==> config.mk <==
export PLATFORM = ihp-sg13g2
export DESIGN_NAME = run_detector_arbiter_flat
export DESIGN_NICKNAME = d
export VERILOG_FILES = /design/src/rtl/run_detector_pkg.sv /design/src/rtl/run_detector_arbiter_if.sv /design/src/rtl/run_detector_core.sv /design/src/rtl/run_detector_arbiter.sv /design/src/flat_wrapper.sv
export SDC_FILE = /design/constraint.sdc
export NUM_CORES = 1
export LEC_CHECK = 0
export BUFFER_PORTS_ARGS = -buffer_cell sg13g2_buf_2
export CAP_MARGIN = 20
export CORE_MARGIN = 22
export CORE_UTILIZATION = 50
export CTS_BUF_LIST = sg13g2_buf_4
export DETAILED_ROUTE_END_ITERATION = 16
export PLACE_DENSITY = 0.79
export SLEW_MARGIN = 10
export SYNTH_ARGS = -nofsm -noshare
export SYNTH_HDL_FRONTEND = slang
export SYNTH_SLANG_ARGS = --single-unit
==> constraint.sdc <==
create_clock -name clk -period 1.5 [get_ports clk]
set_clock_uncertainty 0.05 [all_clocks]
set_input_delay 0.075 -clock clk [delete_from_list [all_inputs] [get_ports clk]]
set_output_delay 0.075 -clock clk [all_outputs]
set_load 0.01 [all_outputs]
==> src/rtl/run_detector_pkg.sv <==
// Shared types and constants for the run-length detector arbiter.
// The channel count field is sized for the largest legal run length (15).
package run_detector_pkg;

  localparam int RUN_LEN_MAX = 15;
  localparam int CNT_W       = $clog2(RUN_LEN_MAX + 1);
  localparam int STAT_W      = 8;

  typedef struct packed {
    logic             last;
    logic [CNT_W-1:0] cnt;
  } chan_state_t;

  localparam chan_state_t CHAN_STATE_RST = '{last: 1'b0, cnt: {CNT_W{1'b0}}};

  // Saturating increment, never wraps past lim.
  function automatic logic [CNT_W-1:0] cnt_sat_inc(input logic [CNT_W-1:0] cnt,
                                                   input logic [CNT_W-1:0] lim);
    return (cnt >= lim) ? lim : (cnt + {{(CNT_W-1){1'b0}}, 1'b1});
  endfunction

endpackage

==> src/rtl/run_detector_arbiter_if.sv <==
// Request/grant and detect-result bundle between serial bit sources and the
// shared run detector.
interface run_detector_arbiter_if #(
  parameter int N_CH = 4
);

  localparam int CH_W = $clog2(N_CH);

  logic [N_CH-1:0] req;
  logic [N_CH-1:0] w;
  logic [N_CH-1:0] clr;
  logic [N_CH-1:0] gnt;
  logic [N_CH-1:0] z;
  logic            match_valid;
  logic [CH_W-1:0] match_ch;

  modport master (
    output req, w, clr,
    input  gnt, z, match_valid, match_ch
  );

  modport slave (
    input  req, w, clr,
    output gnt, z, match_valid, match_ch
  );

endinterface

==> src/rtl/run_detector_core.sv <==
// Combinational next-state function of one run-length detector channel;
// a single instance is time-shared across all channels by the arbiter.
module run_detector_core
  import run_detector_pkg::*;
#(
  parameter int RUN_LEN = 4
) (
  input  chan_state_t state_in,
  input  logic        w,
  output chan_state_t state_out,
  output logic        z_next,
  output logic        rise
);

  localparam logic [CNT_W-1:0] CNT_LIM = CNT_W'(RUN_LEN);
  localparam logic [CNT_W-1:0] CNT_PRE = CNT_W'(RUN_LEN - 1);
  localparam logic [CNT_W-1:0] CNT_ONE = CNT_W'(1);

  // Run tracking: a fresh or broken run restarts at one, otherwise extend.
  always_comb begin
    state_out = state_in;
    if ((state_in.cnt == {CNT_W{1'b0}}) || (w != state_in.last)) begin
      state_out.last = w;
      state_out.cnt  = CNT_ONE;
    end else begin
      state_out.cnt  = cnt_sat_inc(state_in.cnt, CNT_LIM);
    end
    z_next = (state_out.cnt == CNT_LIM);
    rise   = (state_in.cnt == CNT_PRE) && z_next;
  end

endmodule

==> src/rtl/run_detector_arbiter.sv <==
// Round-robin sharing of one run-length detector among N_CH bit channels.
// Define RUNDET_STATS_EN to add per-channel saturating match counters.
module run_detector_arbiter
  import run_detector_pkg::*;
#(
  parameter int N_CH    = 4,
  parameter int RUN_LEN = 4,
  localparam int CH_W   = $clog2(N_CH)
) (
  input  logic                  clk,
  input  logic                  reset,
  run_detector_arbiter_if.slave bus,
  input  logic [CH_W-1:0]       stat_sel,
  output logic [STAT_W-1:0]     stat_cnt
);

  logic [N_CH-1:0] elig_s;
  logic [N_CH-1:0] gnt_s;
  logic [CH_W-1:0] gnt_idx_s;
  logic [CH_W-1:0] cand_s;
  logic [CH_W-1:0] ptr_next_s;
  logic            gnt_any_s;
  logic            hit_s;

  logic [CH_W-1:0] ptr_r;
  chan_state_t     state_r [N_CH];
  logic [N_CH-1:0] z_r;
  logic            match_valid_r;
  logic [CH_W-1:0] match_ch_r;

  chan_state_t     core_in_s;
  chan_state_t     core_out_s;
  logic            core_w_s;
  logic            core_z_s;
  logic            core_rise_s;

  function automatic logic [CH_W-1:0] wrap_add(input logic [CH_W-1:0] base, input int off);
    int s;
    s = int'(32'(base)) + off;
    return CH_W'((s >= N_CH) ? (s - N_CH) : s);
  endfunction

  // Round-robin search; scanning farthest-first lets the nearest eligible win.
  always_comb begin
    elig_s    = reset ? {N_CH{1'b0}} : (bus.req & ~bus.clr);
    gnt_any_s = 1'b0;
    gnt_idx_s = {CH_W{1'b0}};
    cand_s    = {CH_W{1'b0}};
    hit_s     = 1'b0;
    for (int k = N_CH - 1; k >= 0; k--) begin
      cand_s    = wrap_add(ptr_r, k);
      hit_s     = elig_s[cand_s];
      gnt_idx_s = hit_s ? cand_s : gnt_idx_s;
      gnt_any_s = gnt_any_s | hit_s;
    end
    gnt_s            = {N_CH{1'b0}};
    gnt_s[gnt_idx_s] = gnt_any_s;
    ptr_next_s       = wrap_add(gnt_idx_s, 1);
  end

  // Steer the granted channel's state and sample into the shared engine.
  always_comb begin
    core_in_s = state_r[gnt_idx_s];
    core_w_s  = bus.w[gnt_idx_s];
  end

  run_detector_core #(
    .RUN_LEN (RUN_LEN)
  ) u_core (
    .state_in  (core_in_s),
    .w         (core_w_s),
    .state_out (core_out_s),
    .z_next    (core_z_s),
    .rise      (core_rise_s)
  );

  // Per-channel run state, detect flags, match pulse and rr pointer.
  always_ff @(posedge clk) begin
    if (reset) begin
      for (int i = 0; i < N_CH; i++) begin
        state_r[i] <= CHAN_STATE_RST;
      end
      z_r           <= {N_CH{1'b0}};
      match_valid_r <= 1'b0;
      match_ch_r    <= {CH_W{1'b0}};
      ptr_r         <= {CH_W{1'b0}};
    end else begin
      for (int i = 0; i < N_CH; i++) begin
        if (bus.clr[i]) begin
          state_r[i] <= CHAN_STATE_RST;
          z_r[i]     <= 1'b0;
        end else if (gnt_s[i]) begin
          state_r[i] <= core_out_s;
          z_r[i]     <= core_z_s;
        end
      end
      match_valid_r <= gnt_any_s & core_rise_s;
      match_ch_r    <= (gnt_any_s & core_rise_s) ? gnt_idx_s : {CH_W{1'b0}};
      if (gnt_any_s) begin
        ptr_r <= ptr_next_s;
      end
    end
  end

  assign bus.gnt         = gnt_s;
  assign bus.z           = z_r;
  assign bus.match_valid = match_valid_r;
  assign bus.match_ch    = match_ch_r;

`ifdef RUNDET_STATS_EN
  logic [STAT_W-1:0] stat_r [N_CH];

  // Match counters follow the registered pulse and stick at all-ones.
  always_ff @(posedge clk) begin
    if (reset) begin
      for (int i = 0; i < N_CH; i++) begin
        stat_r[i] <= {STAT_W{1'b0}};
      end
    end else begin
      for (int i = 0; i < N_CH; i++) begin
        if (bus.clr[i]) begin
          stat_r[i] <= {STAT_W{1'b0}};
        end else if (match_valid_r && (match_ch_r == CH_W'(i)) &&
                     (stat_r[i] != {STAT_W{1'b1}})) begin
          stat_r[i] <= stat_r[i] + {{(STAT_W-1){1'b0}}, 1'b1};
        end
      end
    end
  end

  assign stat_cnt = stat_r[stat_sel];
`else
  logic unused_stat_sel_s;

  assign unused_stat_sel_s = ^stat_sel;
  assign stat_cnt          = {STAT_W{1'b0}};
`endif

endmodule

==> src/flat_wrapper.sv <==
// flat-port wrapper written by rule: the top's interface ports become plain ports
module run_detector_arbiter_flat import run_detector_pkg::*;
#(
  parameter int N_CH    = 4,
  parameter int RUN_LEN = 4,
  localparam int CH_W   = $clog2(N_CH)
)
  (clk, reset, stat_sel, stat_cnt, bus_req, bus_w, bus_clr, bus_gnt, bus_z, bus_match_valid, bus_match_ch);
  run_detector_arbiter_if #(.N_CH(N_CH)) bus_i ();
  input  logic clk;
  input  logic reset;
  input  logic [CH_W-1:0] stat_sel;
  output logic [STAT_W-1:0] stat_cnt;
  input wire logic [$bits(bus_i.req)-1:0] bus_req;
  input wire logic [$bits(bus_i.w)-1:0] bus_w;
  input wire logic [$bits(bus_i.clr)-1:0] bus_clr;
  output wire logic [$bits(bus_i.gnt)-1:0] bus_gnt;
  output wire logic [$bits(bus_i.z)-1:0] bus_z;
  output wire logic [$bits(bus_i.match_valid)-1:0] bus_match_valid;
  output wire logic [$bits(bus_i.match_ch)-1:0] bus_match_ch;
  assign bus_i.req = bus_req;
  assign bus_i.w = bus_w;
  assign bus_i.clr = bus_clr;
  assign bus_gnt = bus_i.gnt;
  assign bus_z = bus_i.z;
  assign bus_match_valid = bus_i.match_valid;
  assign bus_match_ch = bus_i.match_ch;
  run_detector_arbiter #(.N_CH(N_CH), .RUN_LEN(RUN_LEN)) u_core (.clk(clk), .reset(reset), .bus(bus_i), .stat_sel(stat_sel), .stat_cnt(stat_cnt));
endmodule
==> metrics, run 1 <==
status=finished, violations left; failing checks=setup timing; first-pass GRT wire length=~8300 um; Initial Util=52.46%; top post-synthesis cells by area=dfrbpq_1, mux4_1, o21ai_1; number of global-route vias before repair=about 1400; TritonCTS Sinks=25; drt first pass iters=4; Crit. End Element=flop; TAP cells=0; LEAKAGE=0.1005 uW; 1st-iter DRT viols=100; ANT cells=0; startpoint class of the critical path=flop; crit-path max FO=4; drt wl/cell=between 20 and 25 um; slowest cell on the critical path=mux4_1; TritonCTS clock tree=built; crit share post-route=114.6%; commonest non-fill, non-tap cells in the layout=buf_1, buf_2, tiehi; FMAX=around 0.58 GHz; Placer Congestion=roughly 0.52; DRC viols=0; Core Rows=18; HPWL after detailed placement=4069 um; I/O Buffers=24; worst vdd ir=just over 4 mV; DIE AREA=between 0.01 and 0.015 mm2; DRT Wirelength=between 5000 and 6000 um; die width=approximately 110 um; unrepaired setup endpoints after global routing=true; CP required=roughly 1.5 ns; Final Net Count=~270; vias per cell=about 5.3; CTS root buf=buf_4; Num CTS Buffers=5; CP Data Arrival Time=between 1.5 and 2 ns; class of the worst hold path=in2reg; Slew @ Worst Pin=0.2544 ns; Crit Path Class=reg2reg; Overall Global Routing Usage=a little under 6%; # setup viols final=28; clk slew on worst S/H paths=approximately 0.05 ns; worst path bufs/invs=3; synthesized area=roughly 0.0025 mm2; chip height=~110 um; worst path cell trace=nor2b_2 > mux2_1 > nor4_2 > o21ai_1 > buf_8 > buf_16 > mux4_1 > buf_1 > nand3_1 > nor3_2 > nor2b_1; area of the core=0.004801 mm2; H-tree depth=2; Slew Viols, Final=0; Seq/Total Area, Yosys=between 40% and 50%; syn avg cell area=about 17 um2; Fin Hold WS=0.01102 ns; Final Hold Vio Count=0; share of Yosys cell area claimed by the top area cell type=48.63%; largest area contributor in the netlist=dfrbpq_1; worst setup margin=-0.2195 ns; Cell Pwr Density=between 400 and 500 mW/mm2; I/O pin count=35; Top Family by Delay on Critical Path=simple AND/OR/NAND/NOR gates; max-fanout violation count=0; initial antenna violation count=0; commonest non-fill, non-tap cell in the layout=buf_1; Rel. slew slack=between 80% and 90%; DRT antenna net count=0; Remaining Overflow, GRT=0; vias=around 1300; #FFs+latches synth=25; synthesis-to-layout area growth=44.96%; Worst-Skew Late Latency=~0.20 ns; largest net degree at the start of global routing=9; Max Cap Violations=0; share of cells above drive strength 1=between 20% and 30%; Synth warnings=1; Synth Instances=~140; Tmin final=1.720 ns; Clock Path Buffers=2; fin util=between 70 and 80%; worst slack, placed=-0.1670 ns; Cell variety after synth=29; delay of the slowest critical-path stage=0.22 ns; most common flop cell mapped by yosys=dfrbpq_1; Tot Pwr=about 1500 uW
[timing repair]
action / in CTS / in global routing
cloned: 0 / 0
setup buffers: 11 / 13
setup endpoints to repair: 23 / 26
hold endpoints to repair: 2 / 0
gates resized for setup: 8 / 17
pin swaps: 10 / 9
hold buffers: 2 / 0
[per-stage QoR]
step,TNS [ns],std cells,cell area [um2]
after floorplan,-0.02500,175,2747
after global placement,-1.999,218,3150
final,-3.892,251,3651
after global routing,-6.802,251,3651
after detailed placement,-2.257,218,3150
after CTS,-1.716,239,3426
[worst paths after layout]
path / start / endpoint / slack [ns] / depth (start not counted)
worst max-delay path: u_core.ptr_r[0]$_SDFFE_PP0P_ / u_core.bus.match_ch[0]$_SDFF_PP0_ / -0.22 / 11
worst min-delay path: bus_w[1] / u_core.state_r[1][4]$_SDFFCE_PN0P_ / 0.01 / 3
worst max register to register: u_core.ptr_r[0]$_SDFFE_PP0P_ / u_core.bus.match_ch[0]$_SDFF_PP0_ / -0.22 / 11
worst min register to register: u_core.bus.z[3]$_SDFFE_PP0P_ / u_core.bus.z[3]$_SDFFE_PP0P_ / 0.26 / 2
[registers in the layout, indices dropped and copies added (netlist names)]
register and count:
u_core.bus.match_ch 2, u_core.state_r 16, u_core.bus.match_valid 1, u_core.bus.z 4, u_core.ptr_r 2
[area by class of cell]
| class | instances | area (um2) |
|---|---|---|
| clock buffers | 5 | 72.58 |
| clock inverters | 3 | 16.33 |
| fillers | 201 | 1150 |
| inverters | 4 | 29.03 |
| multi-input cells | 100 | 1188 |
| flip-flops and latches | 25 | 1228 |
| tie cells | 33 | 239.5 |
| repair buffers | 81 | 876.4 |
[cells in the mapped netlist, types with 2 or more instances]
cell / number
dfrbpq_1: 25
o21ai_1: 16
nand2_1: 13
buf_1: 11
nand3_1: 11
nor2b_1: 8
nor2_1: 7
mux2_1: 6
mux4_1: 5
a21o_1: 4
a21oi_1: 4
and2_1: 4
and3_1: 4
inv_1: 4
nand2b_1: 4
nand3b_1: 2
nor3_2: 2
nor4_1: 2
xnor2_1: 2
[kinds of logic after synthesis]
logic type | Yosys count | share of synthesized area [%]
AO/OA/AOI/OAI | 26 | 10.23
buffers and inverters | 17 | 4.971
flip-flops | 25 | 48.63
AND/OR/NAND/NOR | 60 | 21.97
multiplexers | 11 | 11.89
other | 2 | 0.5764
XOR/XNOR | 3 | 1.729
[where the power goes]
group          switching (uW)  total, uW  internal [uW]
sequential               12.0        948            936
combinational             129        279            151
clock                     146        275            129
total                     286       1500           1220
[worst reg2reg max path: stages (launching register included)]
cell and delay, ns:
dfrbpq_2 0.19, nor2b_2 0.08, mux2_1 0.12, nor4_2 0.15
o21ai_1 0.15, buf_8 0.12, buf_16 0.07, mux4_1 0.22
buf_1 0.10, nand3_1 0.10, nor3_2 0.12, nor2b_1 0.13
[per-layer routing]
layer	routed length (um)	track usage [%]	up-vias
Metal1	-	-	703
Metal2	3091	15.83	585
Metal3	2200	8.648	35
Metal4	167	0	0
Metal5	0	0	-
Note: power is estimated with default switching activity, not from simulation.
==> inputs of run 2 (changes only) <==
--- a/constraint.sdc
+++ b/constraint.sdc
@@ -4,2 +4,2 @@
 set_output_delay 0.075 -clock clk [all_outputs]
-set_load 0.01 [all_outputs]
+set_load 0.02 [all_outputs]
==> run 2 against run 1 <==
  * The flow still finishes with violations (setup timing)
  * Die area unchanged
  * Total power grew 1.2%
  * Critical path type unchanged
  * Sequential cell count unchanged
  * Largest power group unchanged
  * Non-clock buffer count increased by 1
  * Combinational power is 5% higher
  * Sequential power is essentially flat
  * Fmax up 1.0%
  * Via count up 7.2%
  * Sequential share of layout area grew 0.12 points
==> metrics, run 2 (synthesis results as in run 1) <==
clk slew on worst S/H paths=0.05 ns (about the same); Max Cap Violations=0 (unchanged); Remaining Overflow, GRT=0 (unchanged); Worst-Skew Late Latency=0.20 ns (about the same); Final Hold Vio Count=0 (unchanged); R2R Setup Slk=-0.20 ns (+0.02 ns); Crit Path Class=reg2reg; commonest non-fill, non-tap cells in the layout=buf_2, buf_1, tiehi; Hold Path Depth=3 (unchanged); largest net degree at the start of global routing=9 (unchanged); startpoint class of the critical path=flop; crit-path max FO=5 (+1); CP Data Arrival Time=1.73 ns (about the same); TritonCTS clock tree=built; # setup viols final=26 (-7.1%); Tot Pwr=1521 uW (+1.2%); DRT Wirelength=6177 um (+13%); HPWL after detailed placement=4332 um (+6.5%); max FFs per register=16 (unchanged); crit share post-route=113.5% (-1.2 points); launch point of the worst reg-to-reg path=u_core.ptr_r[1]$_SDFFE_PP0P_; unrepaired setup endpoints after global routing=true; H-tree depth=2 (unchanged); die width=115.0 um (unchanged); status=finished, violations left; hold path endpoint=u_core.state_r[3][4]$_SDFFCE_PN0P_; I/O Buffers=24 (unchanged); LEAKAGE=0.1016 uW (+1.1%); first-pass GRT wire length=8956 um (+7.9%); sequential cell area=0.001228 mm2 (unchanged); area of the multi-input gates=0.001185 mm2 (-0.31%); class of the worst hold path=in2reg; Overall Global Routing Usage=6.465% (+0.58 points); vias=1418 (+7.2%); ANT cells=0 (unchanged); Core Rows=18 (unchanged); synthesis-to-layout area growth=44.45%; worst slack, placed=-0.2667 ns (-0.09966 ns); Metal4 WL=517 um (+210%); area of the core=0.004801 mm2 (unchanged); DRC viols=0 (unchanged); gr busiest metal=Metal2; Slew Viols, Final=0 (unchanged); CTS root buf=buf_4; DRT Metal2 WL=3258 um (+5.4%); FMAX=0.5875 GHz (+1.0%); Metal4 usage in global routing=0.7159% (+0.72 points); fin util=75.77% (-0.26 points); Global Route Metal3 Usage=8.789% (+0.14 points); failing checks=setup timing; Cell Pwr Density=418.1 mW/mm2 (+1.6%); Tmin final=1.702 ns (-0.01755 ns); max-fanout violation count=0 (unchanged); number of global-route vias before repair=1380 (+0.51%); 1st-iter DRT viols=122 (+22%); Reg-to-Reg End=u_core.bus.match_ch[1]$_SDFF_PP0_; share of cells above drive strength 1=26.59% (+2.3 points); Top reg by flops=u_core.state_r; Placer Congestion=0.5182 (+0.14%); CP required=1.52 ns (about the same); fill count=197 (-2.0%); Clock Path Buffers=2 (unchanged); Non-Filler Instances=252 (+0.40%); Hold Startpoint=bus_w[3]; worst setup margin=-0.2020 ns (+0.01755 ns); TritonCTS Sinks=25 (unchanged); vias per cell=5.627 (+6.8%); Rel. slew slack=90.23% (+0.37 points); DIE AREA=0.01322 mm2 (unchanged); TAP cells=0 (unchanged); Placed Cells=218 (unchanged); worst vdd ir=12.92 mV (+210%); I/O pin count=35 (unchanged); Initial Util=52.46% (unchanged); Slew @ Worst Pin=0.2450 ns (-0.009356 ns); drt first pass iters=4 (unchanged); cells on worst reg2reg path=9 (-2); Metal2 Use GR=17.63% (+1.8 points); Num CTS Buffers=5 (unchanged); Routed Metal3 length=2401 um (+9.1%); Crit. End Element=flop; initial antenna violation count=0 (unchanged); chip height=115.0 um (unchanged); Final Net Count=267 (+0.38%); drt wl/cell=24.51 um (+13%); DRT antenna net count=0 (unchanged)
[run 2: worst max-delay path by stage]
stage	startpoint	endpoint	slack, ns	depth (start not counted)
after floorplan	u_core.ptr_r[0]$_SDFFE_PP0P_	u_core.state_r[0][1]$_SDFFCE_PN0P_	-0.01	9
after global placement	bus_req[1]	u_core.bus.z[1]$_SDFFE_PP0P_	-0.15	10
after detailed placement	bus_req[1]	u_core.state_r[0][1]$_SDFFCE_PN0P_	-0.27	10
after CTS	u_core.ptr_r[1]$_SDFFE_PP0P_	u_core.bus.z[2]$_SDFFE_PP0P_	-0.13	9
after global routing	u_core.ptr_r[1]$_SDFFE_PP0P_	u_core.bus.match_ch[0]$_SDFF_PP0_	-0.29	10
final	u_core.ptr_r[1]$_SDFFE_PP0P_	u_core.bus.match_ch[1]$_SDFF_PP0_	-0.20	9
[run 2: layer usage]
| metal | up-vias | part of all wire [%] |
|---|---|---|
| Metal1 | 699 | - |
| Metal2 | 636 | 53 |
| Metal3 | 83 | 39 |
| Metal4 | 0 | 8.4 |
| Metal5 | - | 0 |
[run 2: metrics by stage]
| step | instance area, um2 | TNS [ns] | hold WS (ns) |
|---|---|---|---|
| after floorplan | 2747 | -0.02579 | 0.1206 |
| after global placement | 3132 | -2.013 | 0.1997 |
| after detailed placement | 3132 | -4.289 | 0.2024 |
| after CTS | 3440 | -1.849 | 0.006018 |
| after global routing | 3638 | -5.944 | 0.005608 |
| final | 3638 | -3.503 | 0.005958 |
[run 2: final cells by class]
cell class | instances | share of cell area (%)
sequential | 25 | 33.77
clock inverter | 3 | 0.4489
timing repair buffer | 82 | 23.89
clock buffer | 5 | 1.995
tie | 33 | 6.584
multi-input combinational | 100 | 32.57
inverter | 4 | 0.7481
[run 2: timing repair]
item	4_1_cts	5_1_grt
setup buffers	16	11
resized for setup	14	19
pin swaps	12	10
endpoints found under the hold margin	1	0
setup endpoints to repair	26	27
hold buffers	1	0
[run 2: critical path, stage by stage (launching register included)]
cell and delay, ns:
dfrbpq_2 0.21, mux2_1 0.18, nor4_2 0.17, o21ai_1 0.12, buf_4 0.11, mux4_1 0.24
buf_2 0.11, nand3_1 0.11, nor3_2 0.15, nor2b_1 0.12
[run 2: report_power, final]
part | internal, uW | switching, uW
clock | 129 | 150
sequential | 936 | 12.0
combinational | 151 | 142
==> inputs of run 3 (changes only) <==
- GPL_TIMING_DRIVEN: unset -> 0
==> run 3 against run 2 <==
  * The flow still finishes with violations (setup timing)
  * Critical endpoint is now u_core.state_r[3][1]$_SDFFCE_PN0P_
  * Die area did not move
  * Global-route usage fell by 0.42 points
  * Highest routed layer unchanged
  * Total power fell by 1.6%
  * Worst setup slack improved by 0.014 ns
==> metrics, run 3 (synthesis results as in run 1) <==
crit-path max FO=4 (-1); TAP cells=0 (unchanged); Worst-Skew Late Latency=0.19 ns (about the same); Overall Global Routing Usage=6.045% (-0.42 points); Slew Viols, Final=0 (unchanged); max FFs per register=16 (unchanged); Placer Congestion=0.5162 (-0.39%); DRC viols=0 (unchanged); HPWL after detailed placement=4048 um (-6.6%); switching share of total power=19.57% (-0.42 points); ANT cells=0 (unchanged); R2R Setup Slk=-0.19 ns (about the same); Slew @ Worst Pin=0.3151 ns (+0.07007 ns); CTS root buf=buf_4; Final TNS setup=-3.178 ns (+0.3255 ns); synthesis-to-layout area growth=37.90%; cells on worst reg2reg path=9 (unchanged); launch point of the worst reg-to-reg path=u_core.ptr_r[1]$_SDFFE_PP0P_; number of global-route vias before repair=1335 (-3.3%); I/O pin count=35 (unchanged); unrepaired setup endpoints after global routing=true; Cell Pwr Density=431.0 mW/mm2 (+3.1%); DIE AREA=0.01322 mm2 (unchanged); Final Hold Vio Count=0 (unchanged); area of the multi-input gates=0.001172 mm2 (-1.1%); chip height=115.0 um (unchanged); fill count=233 (+18%); vias=1270 (-10%); area of the core=0.004801 mm2 (unchanged); Crit. End Element=flop; failing checks=setup timing; # setup viols final=22 (-15%); TritonCTS Sinks=25 (unchanged); DRT Wirelength=5496 um (-11%); max-fanout violation count=0 (unchanged); die width=115.0 um (unchanged); H-tree depth=2 (unchanged); DRT antenna net count=0 (unchanged); largest net degree at the start of global routing=9 (unchanged); commonest non-fill, non-tap cells in the layout=buf_2, buf_1, tiehi; crit share post-route=112.5% (-0.95 points); Remaining Overflow, GRT=0 (unchanged); Crit Path Class=reg2reg; initial antenna violation count=0 (unchanged); CP Data Arrival Time=1.71 ns (-0.02 ns); LEAKAGE=0.1023 uW (+0.66%); Hold Startpoint=bus_w[1]; Num CTS Buffers=5 (unchanged); Top reg by flops=u_core.state_r; Seq pwr share=63.3% (+1.0 points); CP required=1.52 ns (about the same); critical path startpoint=u_core.ptr_r[1]$_SDFFE_PP0P_; sw power=292.9 uW (-3.7%); share of cells above drive strength 1=23.21% (-3.4 points); first-pass GRT wire length=8409 um (-6.1%); sequential cell area=0.001228 mm2 (unchanged); startpoint class of the critical path=flop; I/O Buffers=24 (unchanged); TritonCTS clock tree=built; Initial Util=52.46% (unchanged); 1st-iter DRT viols=98 (-20%); Core Rows=18 (unchanged); drt wl/cell=23.19 um (-5.4%); drt first pass iters=4 (unchanged); Reg-to-Reg End=u_core.state_r[3][1]$_SDFFCE_PN0P_; Hold Path Depth=3 (unchanged); Clk pwr share=18.7% (+0.4 points); FMAX=0.5925 GHz (+0.85%); Tmin final=1.688 ns (-0.01427 ns); vias per cell=5.359 (-4.8%); Final Net Count=252 (-5.6%); class of the worst hold path=in2reg; hold path endpoint=u_core.state_r[1][4]$_SDFFCE_PN0P_; internal power=1204 uW (-1.1%); commonest non-fill, non-tap cell in the layout=buf_2; worst slack, placed=-0.5469 ns (-0.2803 ns); share of total power in combinational logic=18.1% (-1.2 points); clk slew on worst S/H paths=0.05 ns (about the same); Rel. slew slack=87.43% (-2.8 points); Max Cap Violations=0 (unchanged); status=finished, violations left; worst setup margin=-0.1877 ns (+0.01427 ns); worst vdd ir=4.585 mV (-65%); Clock Path Buffers=2 (unchanged)
-- run 3: cell count changes in the layout (fill, tap and decap cells not counted), sizes merged --
cell  before  now
buf       86   71
-- run 3: power by group through the flow --
stage / Clock (uW) / Combinational (uW) / Sequential [uW]
floorplan: 0 / 143 / 957
global placement: 0 / 184 / 961
detailed placement: 0 / 194 / 961
CTS: 279 / 242 / 947
global route: 306 / 291 / 947
finish: 279 / 271 / 947
-- run 3: worst max path at each step --
stage                                          to  depth (start not counted)
3_3_place_gp   u_core.state_r[2][0]$_SDFFCE_PN0P_                         10
2_1_floorplan  u_core.state_r[0][1]$_SDFFCE_PN0P_                          9
6_report       u_core.state_r[3][1]$_SDFFCE_PN0P_                          9
4_1_cts        u_core.state_r[1][1]$_SDFFCE_PN0P_                         10
3_5_place_dp   u_core.state_r[3][0]$_SDFFCE_PN0P_                         11
5_1_grt        u_core.state_r[3][1]$_SDFFCE_PN0P_                         10
-- run 3: critical path, stage by stage (launching register included) --
cell and delay [ns]:
dfrbpq_2 0.21, nand3b_1 0.15, a22oi_1 0.10, a21oi_1 0.09, o21ai_1 0.07, buf_1 0.13, mux4_1 0.29, xor2_1 0.16
nor3_2 0.18, mux2_1 0.14
-- run 3: per-layer routing --
layer | up-vias | track usage [%] | wire, um
Metal1 | 670 | - | -
Metal2 | 545 | 16.88 | 3069
Metal3 | 55 | 8.423 | 2152
Metal4 | 0 | 0 | 274
Metal5 | - | 0 | 0
-- run 3: repair_timing --
| action | 4_1_cts | 5_1_grt |
|---|---|---|
| setup buffers | 18 | 6 |
| setup endpoints to repair | 28 | 27 |
| pin swaps | 14 | 12 |
| gates cloned | 0 | 0 |
| hold buffers | 1 | 0 |
| gates resized for setup | 17 | 11 |
| endpoints found under the hold margin | 1 | 0 |
-- run 3: through the flow --
stage | cell area [um2] | total power (uW) | utilization, % | cells | hold slack, ns
floorplan | 2747 | 1100 | - | 175 | 0.1206
global placement | 2965 | 1144 | 61.75 | 199 | 0.1975
detailed placement | 3001 | 1156 | 62.51 | 204 | 0.2069
CTS | 3357 | 1468 | 69.92 | 231 | 0.01796
global route | 3473 | 1545 | 72.34 | 237 | 0.02870
finish | 3473 | 1497 | 72.34 | 237 | 0.01321
-- run 3: cell type report --
type,count,area share (%)
multi-input combinational,100,33.75
tie,33,6.897
clock inverter,3,0.4702
clock buffer,5,2.090
buffer,13,3.083
inverter,4,0.8359
sequential,25,35.37
timing repair buffer,54,17.50
